==> config.mk <==
export PLATFORM = ihp-sg13g2
export DESIGN_NAME = keypad_scanner
export DESIGN_NICKNAME = d
export VERILOG_FILES = /design/src/rtl/keypad_scanner.sv
export SDC_FILE = /design/constraint.sdc
export NUM_CORES = 1
export LEC_CHECK = 0
export BUFFER_PORTS_ARGS = -buffer_cell sg13g2_buf_2
export CORE_ASPECT_RATIO = 0.8
export CORE_UTILIZATION = 30
export CTS_BUF_LIST = sg13g2_buf_8
export DETAILED_ROUTE_END_ITERATION = 16
export PLACE_DENSITY = 0.48
export REMOVE_ABC_BUFFERS = 1
export SETUP_SLACK_MARGIN = 0.4
export SYNTH_ARGS = -nofsm -noshare
export SYNTH_HDL_FRONTEND = slang
export SYNTH_SLANG_ARGS = --single-unit
==> constraint.sdc <==
create_clock -name clk -period 1.3 [get_ports clk]
set_input_delay 0.325 -clock clk [delete_from_list [all_inputs] [get_ports clk]]
set_output_delay 0.325 -clock clk [all_outputs]
set_load 0.03 [all_outputs]
==> src/rtl/keypad_scanner.sv <==
// Row-scanning keypad controller: synchronizes column senses, debounces press and release,
// and reports one key code per accepted press. Define KEYPAD_AUTOREPEAT_EN for held-key auto-repeat.
//
// state          | meaning
// ---------------+---------------------------------------------------------------
// ST_SCAN        | rows driven in turn, SCAN_CYCLES each, looking for any column
// ST_DEB_PRESS   | row frozen, latched column must stay high DEBOUNCE_CYCLES
// ST_HELD        | key accepted, waiting for the latched column to drop
// ST_DEB_RELEASE | latched column must stay low DEBOUNCE_CYCLES before rescanning
module keypad_scanner #(
    parameter int ROWS            = 4,
    parameter int COLS            = 3,
    parameter int SCAN_CYCLES     = 1000,
    parameter int DEBOUNCE_CYCLES = 20000,
    parameter int REPEAT_CYCLES   = 250000
) (
    input  logic                          clk,
    input  logic                          rst_n,
    input  logic [COLS-1:0]               col_i,
    output logic [ROWS-1:0]               row_o,
    output logic [$clog2(ROWS*COLS)-1:0]  key_code,
    output logic                          key_valid,
    output logic                          key_held
);

    localparam int ROW_W  = $clog2(ROWS);
    localparam int COL_W  = $clog2(COLS);
    localparam int CODE_W = $clog2(ROWS*COLS);
    localparam int SCAN_W = $clog2(SCAN_CYCLES);
    localparam int DEB_W  = $clog2(DEBOUNCE_CYCLES);
    localparam logic [ROW_W-1:0]  ROW_LAST  = ROW_W'(ROWS-1);
    localparam logic [SCAN_W-1:0] SCAN_LAST = SCAN_W'(SCAN_CYCLES-1);
    localparam logic [DEB_W-1:0]  DEB_LAST  = DEB_W'(DEBOUNCE_CYCLES-1);

    if (ROWS < 2 || ROWS > 16 || COLS < 2 || COLS > 16 || SCAN_CYCLES < 4 ||
        DEBOUNCE_CYCLES < 2 || REPEAT_CYCLES < 2) begin : g_bad_params
        $error("keypad_scanner: parameter out of range");
    end

    typedef enum logic [1:0] {
        ST_SCAN,
        ST_DEB_PRESS,
        ST_HELD,
        ST_DEB_RELEASE
    } state_t;

    state_t              state_q, state_d;
    logic [COLS-1:0]     sync1_q, cols_q;
    logic [ROW_W-1:0]    row_q, row_d;
    logic [COL_W-1:0]    col_q, col_d;
    logic [SCAN_W-1:0]   scan_cnt_q, scan_cnt_d;
    logic [DEB_W-1:0]    deb_cnt_q, deb_cnt_d;
    logic [CODE_W-1:0]   code_q, code_d;
    logic                valid_q, valid_d;
    logic [COL_W-1:0]    low_col;
    logic [ROW_W-1:0]    next_row;
    logic                col_hit;
`ifdef KEYPAD_AUTOREPEAT_EN
    localparam int REP_W = $clog2(REPEAT_CYCLES);
    localparam logic [REP_W-1:0] REP_LAST = REP_W'(REPEAT_CYCLES-1);
    logic [REP_W-1:0]    rep_cnt_q, rep_cnt_d;
`endif

    // Scanning high-to-low leaves the lowest set column as the winner.
    always_comb begin
        low_col = '0;
        for (int c = COLS-1; c >= 0; c--) begin
            if (cols_q[c]) low_col = COL_W'(c);
        end
    end

    assign next_row = (row_q == ROW_LAST) ? '0 : row_q + ROW_W'(1);
    assign col_hit  = cols_q[col_q];

    always_comb begin
        state_d    = state_q;
        row_d      = row_q;
        col_d      = col_q;
        scan_cnt_d = scan_cnt_q;
        deb_cnt_d  = deb_cnt_q;
        code_d     = code_q;
        valid_d    = 1'b0;
`ifdef KEYPAD_AUTOREPEAT_EN
        rep_cnt_d  = rep_cnt_q;
`endif
        case (state_q)
            ST_SCAN: begin
                if (scan_cnt_q == SCAN_LAST) begin
                    scan_cnt_d = '0;
                    if (|cols_q) begin
                        col_d     = low_col;
                        deb_cnt_d = '0;
                        state_d   = ST_DEB_PRESS;
                    end else begin
                        row_d = next_row;
                    end
                end else begin
                    scan_cnt_d = scan_cnt_q + SCAN_W'(1);
                end
            end
            ST_DEB_PRESS: begin
                if (!col_hit) begin
                    row_d      = next_row;
                    scan_cnt_d = '0;
                    deb_cnt_d  = '0;
                    state_d    = ST_SCAN;
                end else if (deb_cnt_q == DEB_LAST) begin
                    code_d    = CODE_W'(row_q) * CODE_W'(COLS) + CODE_W'(col_q);
                    valid_d   = 1'b1;
                    deb_cnt_d = '0;
                    state_d   = ST_HELD;
`ifdef KEYPAD_AUTOREPEAT_EN
                    rep_cnt_d = '0;
`endif
                end else begin
                    deb_cnt_d = deb_cnt_q + DEB_W'(1);
                end
            end
            ST_HELD: begin
                if (!col_hit) begin
                    deb_cnt_d = '0;
                    state_d   = ST_DEB_RELEASE;
                end
`ifdef KEYPAD_AUTOREPEAT_EN
                else if (rep_cnt_q == REP_LAST) begin
                    valid_d   = 1'b1;
                    rep_cnt_d = '0;
                end else begin
                    rep_cnt_d = rep_cnt_q + REP_W'(1);
                end
`endif
            end
            ST_DEB_RELEASE: begin
                // Repeat count is left untouched here so a bounce resumes it.
                if (col_hit) begin
                    deb_cnt_d = '0;
                    state_d   = ST_HELD;
                end else if (deb_cnt_q == DEB_LAST) begin
                    row_d      = '0;
                    scan_cnt_d = '0;
                    deb_cnt_d  = '0;
                    state_d    = ST_SCAN;
                end else begin
                    deb_cnt_d = deb_cnt_q + DEB_W'(1);
                end
            end
            default: state_d = ST_SCAN;
        endcase
    end

    always_ff @(posedge clk) begin
        if (!rst_n) begin
            state_q    <= ST_SCAN;
            sync1_q    <= '0;
            cols_q     <= '0;
            row_q      <= '0;
            col_q      <= '0;
            scan_cnt_q <= '0;
            deb_cnt_q  <= '0;
            code_q     <= '0;
            valid_q    <= 1'b0;
`ifdef KEYPAD_AUTOREPEAT_EN
            rep_cnt_q  <= '0;
`endif
        end else begin
            state_q    <= state_d;
            sync1_q    <= col_i;
            cols_q     <= sync1_q;
            row_q      <= row_d;
            col_q      <= col_d;
            scan_cnt_q <= scan_cnt_d;
            deb_cnt_q  <= deb_cnt_d;
            code_q     <= code_d;
            valid_q    <= valid_d;
`ifdef KEYPAD_AUTOREPEAT_EN
            rep_cnt_q  <= rep_cnt_d;
`endif
        end
    end

    assign row_o     = ROWS'(1) << row_q;
    assign key_code  = code_q;
    assign key_valid = valid_q;
    assign key_held  = (state_q == ST_HELD) || (state_q == ST_DEB_RELEASE);

endmodule

Word-level counts from Yosys, hierarchy flattened
Index checks and enable logic that the tools add are counted. W data, S select, Z words.

Bits of input ports: 5. Word-level logic and storage cells: 74. Register bits after elaboration: 42.

Eq/ne operators: 15. Add/subtract/negate cells: 4. Reductions and logical operators: 11. Shift operators: 1. $lt $le $gt $ge: 1. Multiplexer cells: 32. Multipliers: 1.

Operator list (count): $mux W15 (6); $pmux W15 S4 (1); $mux W10 (4); $mux W2 (15); $pmux W10 S3 (1); $add A15 B1 Y15 const B (1); $eq A15 B15 Y1 const B (1); $ne A2 B2 Y1 const B (7); $reduce_and A3 Y1 (4); $add A10 B1 Y10 const B (1); $eq A10 B10 Y1 const B (1); $pmux W2 S4 (1); $eq A2 B2 Y1 const B (3); $ne A3 B3 Y1 const B (2); $pmux W2 S3 (1); $reduce_and A6 Y1 (1); $reduce_and A5 Y1 (1); $add A4 B2 Y4 (1); $mul A2 B2 Y4 const B (1); $reduce_and A4 Y1 (1); $shl A1 B2 Y4 const A (1); $lt A2 B3 Y1 const B (1); $reduce_bool A3 Y1 (1); $reduce_or A3 Y1 (1); 6 further kinds (7).

Depth between registers and ports, before layout
Gate-level depths: netlist (run 1).

Depth in word-level cells: 5. Mapped depth: 9.

Worst setup path after synthesis (run 1)
No wires, ideal clock.

Kind: register -> register. Start: register deb_cnt_q[7]. End: register code_q[3] (netlist: key_code[3]). Data arrival time: 1116 ps. Setup slack: 59 ps. Setup time: 125 ps. Cell stages (with the launch flop): 8. Path buffers: 1. Period minus slack after synthesis: 1241 ps. Path through: dfrbpq_1 nor3_2 nand4_1 or4_1 or3_1 buf_4 or3_1 a21oi_2.

Cells in the longest elaborated chain, start to end: 2.

RTL lines: from (decl) (line 52) `logic [DEB_W-1:0] deb_cnt_q, deb_cnt_d;`; from (signal assigned) (line 172) `deb_cnt_q <= deb_cnt_d;`; $eq A15 B15 Y1 (line 107) `end else if (deb_cnt_q == DEB_LAST) begin`; $reduce_and A3 Y1 (no line); to (signal assigned) (line 173) `code_q <= code_d;`; to (decl) (line 53) `logic [CODE_W-1:0] code_q, code_d;`.

Every way passes these cells. A chain may end at the register's enable or synchronous reset.

Final worst setup path (run 1)
Start: register cols_q[0]. End: register deb_cnt_q[8].

Cells in the longest elaborated chain, start to end: 4.

RTL lines: from (decl) (line 48) `logic [COLS-1:0] sync1_q, cols_q;`; from (signal assigned) (line 168) `cols_q <= sync1_q;`; $bmux W1 S2 (line 73) `assign col_hit = cols_q[col_q];`; $mux W1 (implied by the code) (line 73); $mux W15, or another cell as far along (line 135) `if (col_hit) begin`; $pmux W15 S4 or $reduce_and A3 Y1 (tied branches).

Several ways; a longest one is shown, not always the timed one. The select of a mux whose other input is x is not followed.

==> results.py, run 1 <==
metrics = {
    "sta": {
        "post-route-period-util_pct": 97.5,
        "fin_crit_ns": 1.27,
        "finClkSkew_ns": 0.00378,
        "tightest_slew_ns": 0.204,
        "hold_viol_final": 0,
        "drv_fanout": 0,
        "max_freq_mhz": 789,
        "final_max_slew_viol_count": 0,
        "setup_viol": 0,
        "finalSetupTns_ns": 0,
        "slew_headroom_pct": 91.9,
        "grt_setup_unrepaired": "yes",
    },
    "die": {
        "fp.dieH_um": 141,
        "die_w_um": 167,
        "die-area_um2": 23600,
        "ios": 15,
        "core_um2": 13500,
        "n_tap_cell": 0,
        "num_rows": 27,
        "initial_utilization_pct": 31.2,
    },
    "clock_network": {
        "htreeDepth": 3,
        "cts_buffers": 9,
        "cts.sink_count": 42,
        "ctsLongestPathBuffers": 2,
        "path_clk_slew_ns": 0.03,
        "cts_hold_buffers": 0,
        "tritoncts": "built",
        "clock_latency_ns": 0.17,
        "root_buffer": "buf_8",
    },
    "finish": {
        "final_area_um2": 5840,
        "drive_gt1_share_pct": 25.9,
        "syn2layout_area_growth_pct": 38.8,
        "seqCellArea_um2": 2080,
        "final_cells": 405,
        "nFillCells": 866,
        "post-route-util_pct": 43.4,
        "multi_input_area_um2": 2100,
        "final_net_count": 406,
        "antenna_cells": 0,
    },
    "drt": {
        "dr_total_vias": 2102,
        "drt-initial-drc-count": 60,
        "totalWireLength_mm": 7.50,
        "via_per_inst": 5.19,
        "ant_nets": 0,
        "routedWlPerCell_um": 18.5,
        "firstDrtPassIters": 4,
        "drc": 0,
    },
    "synth": {
        "ys_types": 33,
        "syn_area_um2": 4210,
        "synth.avg_cell_area_um2": 16.1,
        "seq_area_frac_synth_pct": 48.9,
        "yosys_register_bits": 42,
        "synth-warning-count": 1,
        "synthCells": 261,
    },
    "critical_path": {
        "worstSetupPathType": "reg -> reg",
        "cp-start-kind": "register",
        "arrival_ns": 1.32,
        "critPathCaptureType": "register",
        "cp_max_fo": 8,
        "required_ns": 1.35,
    },
    "power": {
        "cellPowerDensity_nw_per_um2": 476,
        "pwr-share-clk_pct": 31.4,
        "netSwitchingPower_w": 0.000429,
        "p_seq_share_pct": 64.0,
        "vdd_drop_max_mv": 5.78,
        "p_comb_share_pct": 4.6,
        "p_int_w": 0.00235,
        "leakagePower_nw": 497,
        "power_switching_share_pct": 15.4,
        "power.total_w": 0.00278,
    },
    "hold_path": {
        "worstHoldPathType": "reg -> reg",
    },
    "place": {
        "placed_cells": 355,
        "dp_hpwl_mm": 5.41,
        "placed_area_um2": 4890,
        "io_buffers": 14,
        "gp_congestion": 0.465,
    },
    "global_route": {
        "antenna_found_initial": 0,
        "grt_pass1_wl_mm": 12.2,
        "grt_max_degree": 9,
        "grt_overflow": 0,
        "grt_usage_pct": 4.52,
        "grt_pass1_vias": 2190,
    },
    "run_status": {
        "status": "complete, no violations",
    },
    "job": {
        "maxCapViolCount": 0,
    },
}
path summary, 6_finish.rpt:
check	start	to	slack, ns	cells after the start
max	cols_q[0]	deb_cnt_q[8]	0.03	9
min	sync1_q[1]	cols_q[1]	0.26	1
max reg2reg	cols_q[0]	deb_cnt_q[8]	0.03	9
min reg2reg	sync1_q[1]	cols_q[1]	0.26	1
through the flow:
stage               hold slack, ns  worst slack, ns
finish                       0.258           0.0327
global route                 0.271          -0.0737
CTS                          0.259           0.0204
detailed placement           0.251          -0.0675
global placement             0.251          -0.0540
floorplan                    0.249           -0.547
flip-flops by register name (all words and copies together), names as in the netlist:
register    count
col_q           2
sync1_q         3
state_q         2
row_q           2
scan_cnt_q     10
cols_q          3
key_code        4
key_valid       1
deb_cnt_q      15
power groups by stage:
| stage | Sequential (W) | Clock [W] | Combinational, W |
|---|---|---|---|
| 2_1_floorplan | 0.00179 | 0 | 0.0000557 |
| 3_3_place_gp | 0.00179 | 0 | 0.0000933 |
| 3_5_place_dp | 0.00179 | 0 | 0.0000929 |
| 4_1_cts | 0.00178 | 0.000902 | 0.000121 |
| 5_1_grt | 0.00178 | 0.000954 | 0.000143 |
| 6_report | 0.00178 | 0.000873 | 0.000129 |
critical path: stages, from the launching register on:
cell and delay (ns):
dfrbpq_2 0.19, buf_1 0.07, mux2_1 0.09, a22oi_1 0.09, a221oi_1 0.22, buf_4 0.19, buf_8 0.10, nor3_2 0.04
xnor2_1 0.10, nor2_1 0.06
cells in the mapped netlist (all sizes together):
library cell   n  area (um2)
a21oi         15         147
a21o           3        38.1
nand3          6        54.4
and4           1        14.5
inv           17        92.5
mux2           5        90.7
nor2b          8        72.6
nand4          6        65.3
a22oi          5        54.2
nand2         18         134
nand2b         6        54.4
nor2          41         301
nor4           8         109
or4            3        43.5
tiehi          1        7.26
or2            5        45.4
o21ai         11        99.8
or3            2        25.4
buf           11         129
nand3b         1        12.7
a221oi         6        87.1
dfrbpq        42        2060
nor3          16         174
xnor2         15         218
and2           9        81.6
what timing repair did:
| action | 4_1_cts | 5_1_grt |
|---|---|---|
| endpoints found under the setup margin | 41 | 40 |
| setup buffers | 24 | 11 |
| pin swaps | 49 | 23 |
| hold endpoints to repair | 0 | 0 |
| resized for setup | 56 | 28 |
cell usage in the layout (no fill, tap or decap), types with 4 or more instances in the layout:
cell type and count:
o21ai_1 11, dfrbpq_1 31, buf_4 4, dfrbpq_2 11
or2_1 5, nand2_2 4, a221oi_1 6, mux2_1 5
a21oi_2 9, buf_2 21, nand3_1 6, nor3_1 6
nor2_2 10, a22oi_1 5, and2_1 8, nand2b_1 5
tiehi 42, nor3_2 10, a21oi_1 6, nor2_1 31
nor4_2 5, nor2b_1 5, buf_8 23, inv_1 22
xnor2_1 15, nand4_1 6, nand2_1 14, buf_1 60
logic make-up after synthesis:
group                  after synthesis  synth area share [%]
AO/OA/AOI/OAI                       40                  10.1
multiplexers                         5                  2.16
flip-flops                          42                  48.9
other                                1                 0.172
buffers and inverters               28                  5.26
XOR/XNOR                            15                  5.17
AND/OR/NAND/NOR                    130                  28.2
cell type report:
type	instances	share of cell area, %
flip-flops and latches	42	35.6
repair buffers	99	17.4
tie cells	42	5.22
clock buffers	9	3.63
multi-input cells	190	36.0
inverters	17	1.68
clock inverters	6	0.559
routing by layer:
| metal | up-vias | wire [um] | GRT usage [%] |
|---|---|---|---|
| Metal1 | 1168 | - | - |
| Metal2 | 919 | 3760 | 9.80 |
| Metal3 | 15 | 3660 | 8.40 |
| Metal4 | 0 | 78 | 0 |
| Metal5 | - | 0 | 0 |
(Power assumes the default switching activity.)
==> inputs of run 2 (changes only) <==
- PLACE_DENSITY: 0.48 -> 0.47
- SLEW_MARGIN: not set -> 10
- clock period: 1.3 -> 1.4 ns (I/O delays scaled with it)
==> run 2 against run 1 <==
Net effect:
- critical path depth fell by 2
- final area fell by 2.1%
- via count fell by 0.81%
- first-iteration DRC count rose by 87%
- clock skew fell by 0.0015 ns
- die area did not move
- total power fell by 7.8%
- critical endpoint is now deb_cnt_q[0]
- highest routed layer unchanged
==> results.py, run 2 (synthesized netlist as in run 1, its figures left out) <==
metrics = {
    "finish": {
        "final_net_count": 405,
        "layout_common_cells": "62 x buf_1, 42 x tiehi, 28 x buf_2",
        "top_register": "deb_cnt_q",
        "final_common_cell": "buf_1",
        "seqCellArea_um2": 2100,
        "drive_gt1_share_pct": 27.2,
        "post-route-util_pct": 42.5,
        "antenna_cells": 0,
        "largest_reg_flops": 15,
        "syn2layout_area_growth_pct": 35.9,
        "multi_input_area_um2": 2090,
        "nFillCells": 878,
    },
    "die": {
        "fp.dieH_um": 141,
        "die-area_um2": 23600,
        "core_um2": 13500,
        "n_tap_cell": 0,
        "num_rows": 27,
        "initial_utilization_pct": 31.2,
        "die_w_um": 167,
        "ios": 15,
    },
    "drt": {
        "drt-initial-drc-count": 112,
        "routedWlPerCell_um": 19.0,
        "totalWireLength_mm": 7.66,
        "via_per_inst": 5.16,
        "firstDrtPassIters": 4,
        "dr_total_vias": 2085,
        "drc": 0,
        "ant_nets": 0,
    },
    "global_route": {
        "grt_max_degree": 9,
        "grt_usage_pct": 4.62,
        "grt_pass1_vias": 2141,
        "grt_overflow": 0,
        "grt_pass1_wl_mm": 12.4,
        "antenna_found_initial": 0,
    },
    "critical_path": {
        "arrival_ns": 1.30,
        "rrSetupSlack_ns": 0.15,
        "critPathCaptureType": "register",
        "reg2reg_to": "deb_cnt_q[0]",
        "worstPathCellList": "mux2_1 -> a22oi_1 -> buf_2 -> mux2_2 -> o21ai_1 -> buf_2 -> nor3_2",
        "cp_common_cell": "buf_2",
        "critPathBufInv": 2,
        "slowest_stage": "dfrbpq_2",
        "path_depth": 7,
        "required_ns": 1.46,
        "regToRegStartpoint": "col_q[0]",
        "worstSetupPathType": "reg -> reg",
        "reg2reg_depth": 7,
        "cpPeakStageDelay_ns": 0.20,
        "path_delay_family": "multiplexers",
        "cp_max_fo": 4,
        "cp-start-kind": "register",
    },
    "sta": {
        "grt_setup_unrepaired": "yes",
        "final_max_slew_viol_count": 0,
        "finClkSkew_ns": 0.00228,
        "max_freq_mhz": 801,
        "tightest_slew_ns": 0.212,
        "drv_fanout": 0,
        "finalSetupTns_ns": 0,
        "fin_crit_ns": 1.25,
        "post-route-period-util_pct": 89.2,
        "hold_viol_final": 0,
        "holdWs_ns": 0.261,
        "slew_headroom_pct": 91.5,
        "setup_viol": 0,
    },
    "power": {
        "leakagePower_nw": 502,
        "vdd_drop_max_mv": 5.56,
        "cellPowerDensity_nw_per_um2": 448,
    },
    "hold_path": {
        "whs_path_depth": 1,
        "hold-path-endpoint": "cols_q[1]",
        "hold_path.startpoint": "sync1_q[1]",
        "worstHoldPathType": "reg -> reg",
    },
    "clock_network": {
        "tritoncts": "built",
        "cts_buffers": 9,
        "ctsLongestPathBuffers": 2,
        "cts.sink_count": 42,
        "htreeDepth": 3,
        "path_clk_slew_ns": 0.03,
        "clock_latency_ns": 0.17,
        "root_buffer": "buf_8",
        "cts_hold_buffers": 0,
    },
    "place": {
        "gp_congestion": 0.462,
        "dp_hpwl_mm": 5.29,
        "io_buffers": 14,
    },
    "run_status": {
        "status": "complete, no violations",
    },
    "job": {
        "maxCapViolCount": 0,
    },
}
==> run 2: area by class of cell <==
class	count	area share, %
clock buffer	9	3.71
clock inverter	6	0.571
inverter	17	1.71
multi-input combinational	190	36.6
sequential	42	36.6
tie	42	5.33
timing repair buffer	98	15.5
==> run 2: through the flow <==
stage	power (W)	std cells	worst slack, ns	instance area [um2]
after floorplan	0.00172	291	-0.447	4380
final	0.00256	404	0.151	5720
after global placement	0.00175	336	0.00258	4740
after global routing	0.00266	404	0.0541	5720
after CTS	0.00258	385	0.163	5460
after detailed placement	0.00175	336	-0.00169	4740
==> run 2: timing repair <==
action	in CTS	in global routing
pin swaps	40	33
resized for setup	53	31
endpoints found under the setup margin	41	40
setup buffers	34	19
==> run 2: worst max-delay path by stage <==
stage / from / endpoint / slack [ns]
after floorplan: col_q[0] / deb_cnt_q[0] / -0.45
after global placement: col_q[0] / deb_cnt_q[6] / 0.003
after detailed placement: col_q[0] / deb_cnt_q[13] / -0.002
after CTS: col_q[0] / deb_cnt_q[12] / 0.16
after global routing: deb_cnt_q[6] / scan_cnt_q[1] / 0.05
final: col_q[0] / deb_cnt_q[0] / 0.15
==> run 2: power by group <==
group	switching, W	total, W	internal [W]
Combinational	0.0000621	0.000103	0.0000407
Sequential	0.00000844	0.00166	0.00165
Clock	0.000319	0.000804	0.000485
==> run 2: per-layer routing <==
metal | vias up | GRT usage [%] | routed length, um
Metal1 | 1164 | - | -
Metal2 | 903 | 10.9 | 4020
Metal3 | 18 | 7.93 | 3540
Metal4 | 0 | 0 | 100
Metal5 | - | 0 | 0
==> inputs of run 3 (changes only) <==
- SETUP_SLACK_MARGIN: 0.4 -> not set
==> run 3 against run 2 <==
Net effect:
- first-iteration DRC count down 1.8%
- wire length shrank 8.8%
- total power fell by 0.89%
- worst setup slack worse by 0.062 ns
- worst hold slack barely moved
- clock skew rose by 0.00073 ns
- largest power group unchanged
- utilization is 4.9 points lower
- via count shrank 7.4%
- sequential power about the same
- final area fell by 12%
==> results.py, run 3 (synthesized netlist as in run 1, its figures left out) <==
metrics = {
    "place": {
        "placed_cells": 336,
        "io_buffers": 14,
        "pre_cts_ws_ns": -0.00169,
        "dp_hpwl_mm": 5.29,
        "gp_congestion": 0.462,
    },
    "sta": {
        "post-route-period-util_pct": 93.7,
        "grt_setup_unrepaired": "yes",
        "hold_viol_final": 0,
        "slew_headroom_pct": 90.5,
        "drv_fanout": 0,
        "finClkSkew_ns": 0.00301,
        "fin_crit_ns": 1.31,
        "worst_slack_ns": 0.0888,
        "tightest_slew_ns": 0.239,
        "holdWs_ns": 0.261,
        "max_freq_mhz": 763,
        "final_max_slew_viol_count": 0,
        "setup_viol": 0,
    },
    "critical_path": {
        "cp-start-kind": "register",
        "critPathCaptureType": "register",
        "rrSetupSlack_ns": 0.09,
        "required_ns": 1.46,
        "arrival_ns": 1.37,
        "regToRegStartpoint": "scan_cnt_q[5]",
        "reg2reg_to": "deb_cnt_q[10]",
        "cp_max_fo": 6,
        "crit_start": "scan_cnt_q[5]",
        "reg2reg_depth": 8,
        "worstSetupPathType": "reg -> reg",
        "crit_end": "deb_cnt_q[10]",
    },
    "clock_network": {
        "tritoncts": "built",
        "cts_buffers": 9,
        "htreeDepth": 3,
        "cts.sink_count": 42,
        "ctsLongestPathBuffers": 2,
        "path_clk_slew_ns": 0.03,
        "cts_hold_buffers": 0,
        "clock_latency_ns": 0.17,
        "root_buffer": "buf_8",
    },
    "finish": {
        "multi_input_area_um2": 1930,
        "nFillCells": 901,
        "final_common_cell": "tiehi",
        "layout_common_cells": "42 x tiehi, 40 x nor2_1, 39 x dfrbpq_1",
        "syn2layout_area_growth_pct": 20.2,
        "post-route-util_pct": 37.5,
        "final_net_count": 360,
        "antenna_cells": 0,
        "largest_reg_flops": 15,
        "top_register": "deb_cnt_q",
        "drive_gt1_share_pct": 13.1,
        "seqCellArea_um2": 2060,
        "final_cells": 359,
    },
    "global_route": {
        "grt_max_degree": 9,
        "antenna_found_initial": 0,
        "grt_overflow": 0,
        "grt_pass1_wl_mm": 11.4,
        "grt_pass1_vias": 1979,
        "grt_usage_pct": 4.27,
    },
    "run_status": {
        "status": "complete, no violations",
    },
    "power": {
        "leakagePower_nw": 535,
        "vdd_drop_max_mv": 6.70,
        "power.total_w": 0.00254,
        "cellPowerDensity_nw_per_um2": 502,
    },
    "drt": {
        "drt-initial-drc-count": 110,
        "dr_total_vias": 1931,
        "via_per_inst": 5.38,
        "firstDrtPassIters": 4,
        "drc": 0,
        "ant_nets": 0,
        "routedWlPerCell_um": 19.4,
        "totalWireLength_mm": 6.98,
    },
    "die": {
        "n_tap_cell": 0,
        "num_rows": 27,
        "die-area_um2": 23600,
        "die_w_um": 167,
        "initial_utilization_pct": 31.2,
        "fp.dieH_um": 141,
        "core_um2": 13500,
        "ios": 15,
    },
    "hold_path": {
        "worstHoldPathType": "reg -> reg",
    },
    "job": {
        "maxCapViolCount": 0,
    },
}
## run 3: cell types whose count changed in the layout (fill, tap and decap cells not counted), moves of 7 or more
cell | previous run | this run
nor2_1 | 27 | 40
nor2_2 | 14 | 1
buf_8 | 16 | 9
dfrbpq_2 | 21 | 3
buf_1 | 62 | 30
dfrbpq_1 | 21 | 39
## run 3: what timing repair did
action / 4_1_cts / 5_1_grt
pin swaps: 0 / 9
endpoints found under the setup margin: 5 / 23
setup buffers: 0 / 8
gates resized for setup: 1 / 9
## run 3: how the worst min path moves through the flow
stage / startpoint / end / slack, ns / cells after the start
after floorplan: sync1_q[0] / cols_q[0] / 0.25 / 1
after global placement: sync1_q[1] / cols_q[1] / 0.25 / 1
after detailed placement: sync1_q[1] / cols_q[1] / 0.25 / 1
after CTS: sync1_q[1] / cols_q[1] / 0.26 / 1
after global routing: sync1_q[2] / cols_q[2] / 0.28 / 1
final: sync1_q[1] / cols_q[1] / 0.26 / 1
## run 3: power by group
group	total (W)	internal, W	switching, W
logic	0.0000838	0.0000305	0.0000532
registers	0.00165	0.00164	0.00000970
clock network	0.000804	0.000485	0.000319
total	0.00254	0.00216	0.000382
## run 3: cell type report
type | count | share of cell area, %
Timing Repair Buffer | 53 | 8.43
Tie cell | 42 | 6.03
Multi-Input combinational cell | 190 | 38.1
Clock buffer | 9 | 4.20
Sequential cell | 42 | 40.8
Clock inverter | 6 | 0.646
Inverter | 17 | 1.83
## run 3: through the flow
step | area [um2] | TNS (ns)
after floorplan | 4380 | -5.24
after global placement | 4740 | 0
after detailed placement | 4740 | -0.00311
after CTS | 4980 | -0.0150
after global routing | 5060 | -0.0285
final | 5060 | 0
## run 3: metal layers
metal / track usage (%) / wire [um] / part of all wire, %
Metal5: 0 / 0 / 0
Metal4: 0 / 91 / 1.3
Metal3: 7.85 / 3480 / 50
Metal2: 9.36 / 3410 / 49
## run 3: worst max-delay path, stage by stage (launching register included)
cell and delay [ns]:
dfrbpq_1 0.20, nand4_1 0.20, nor3_2 0.10, a221oi_1 0.09, buf_2 0.11, buf_2 0.10, nor4_1 0.21, xnor2_1 0.13
nor2_1 0.04
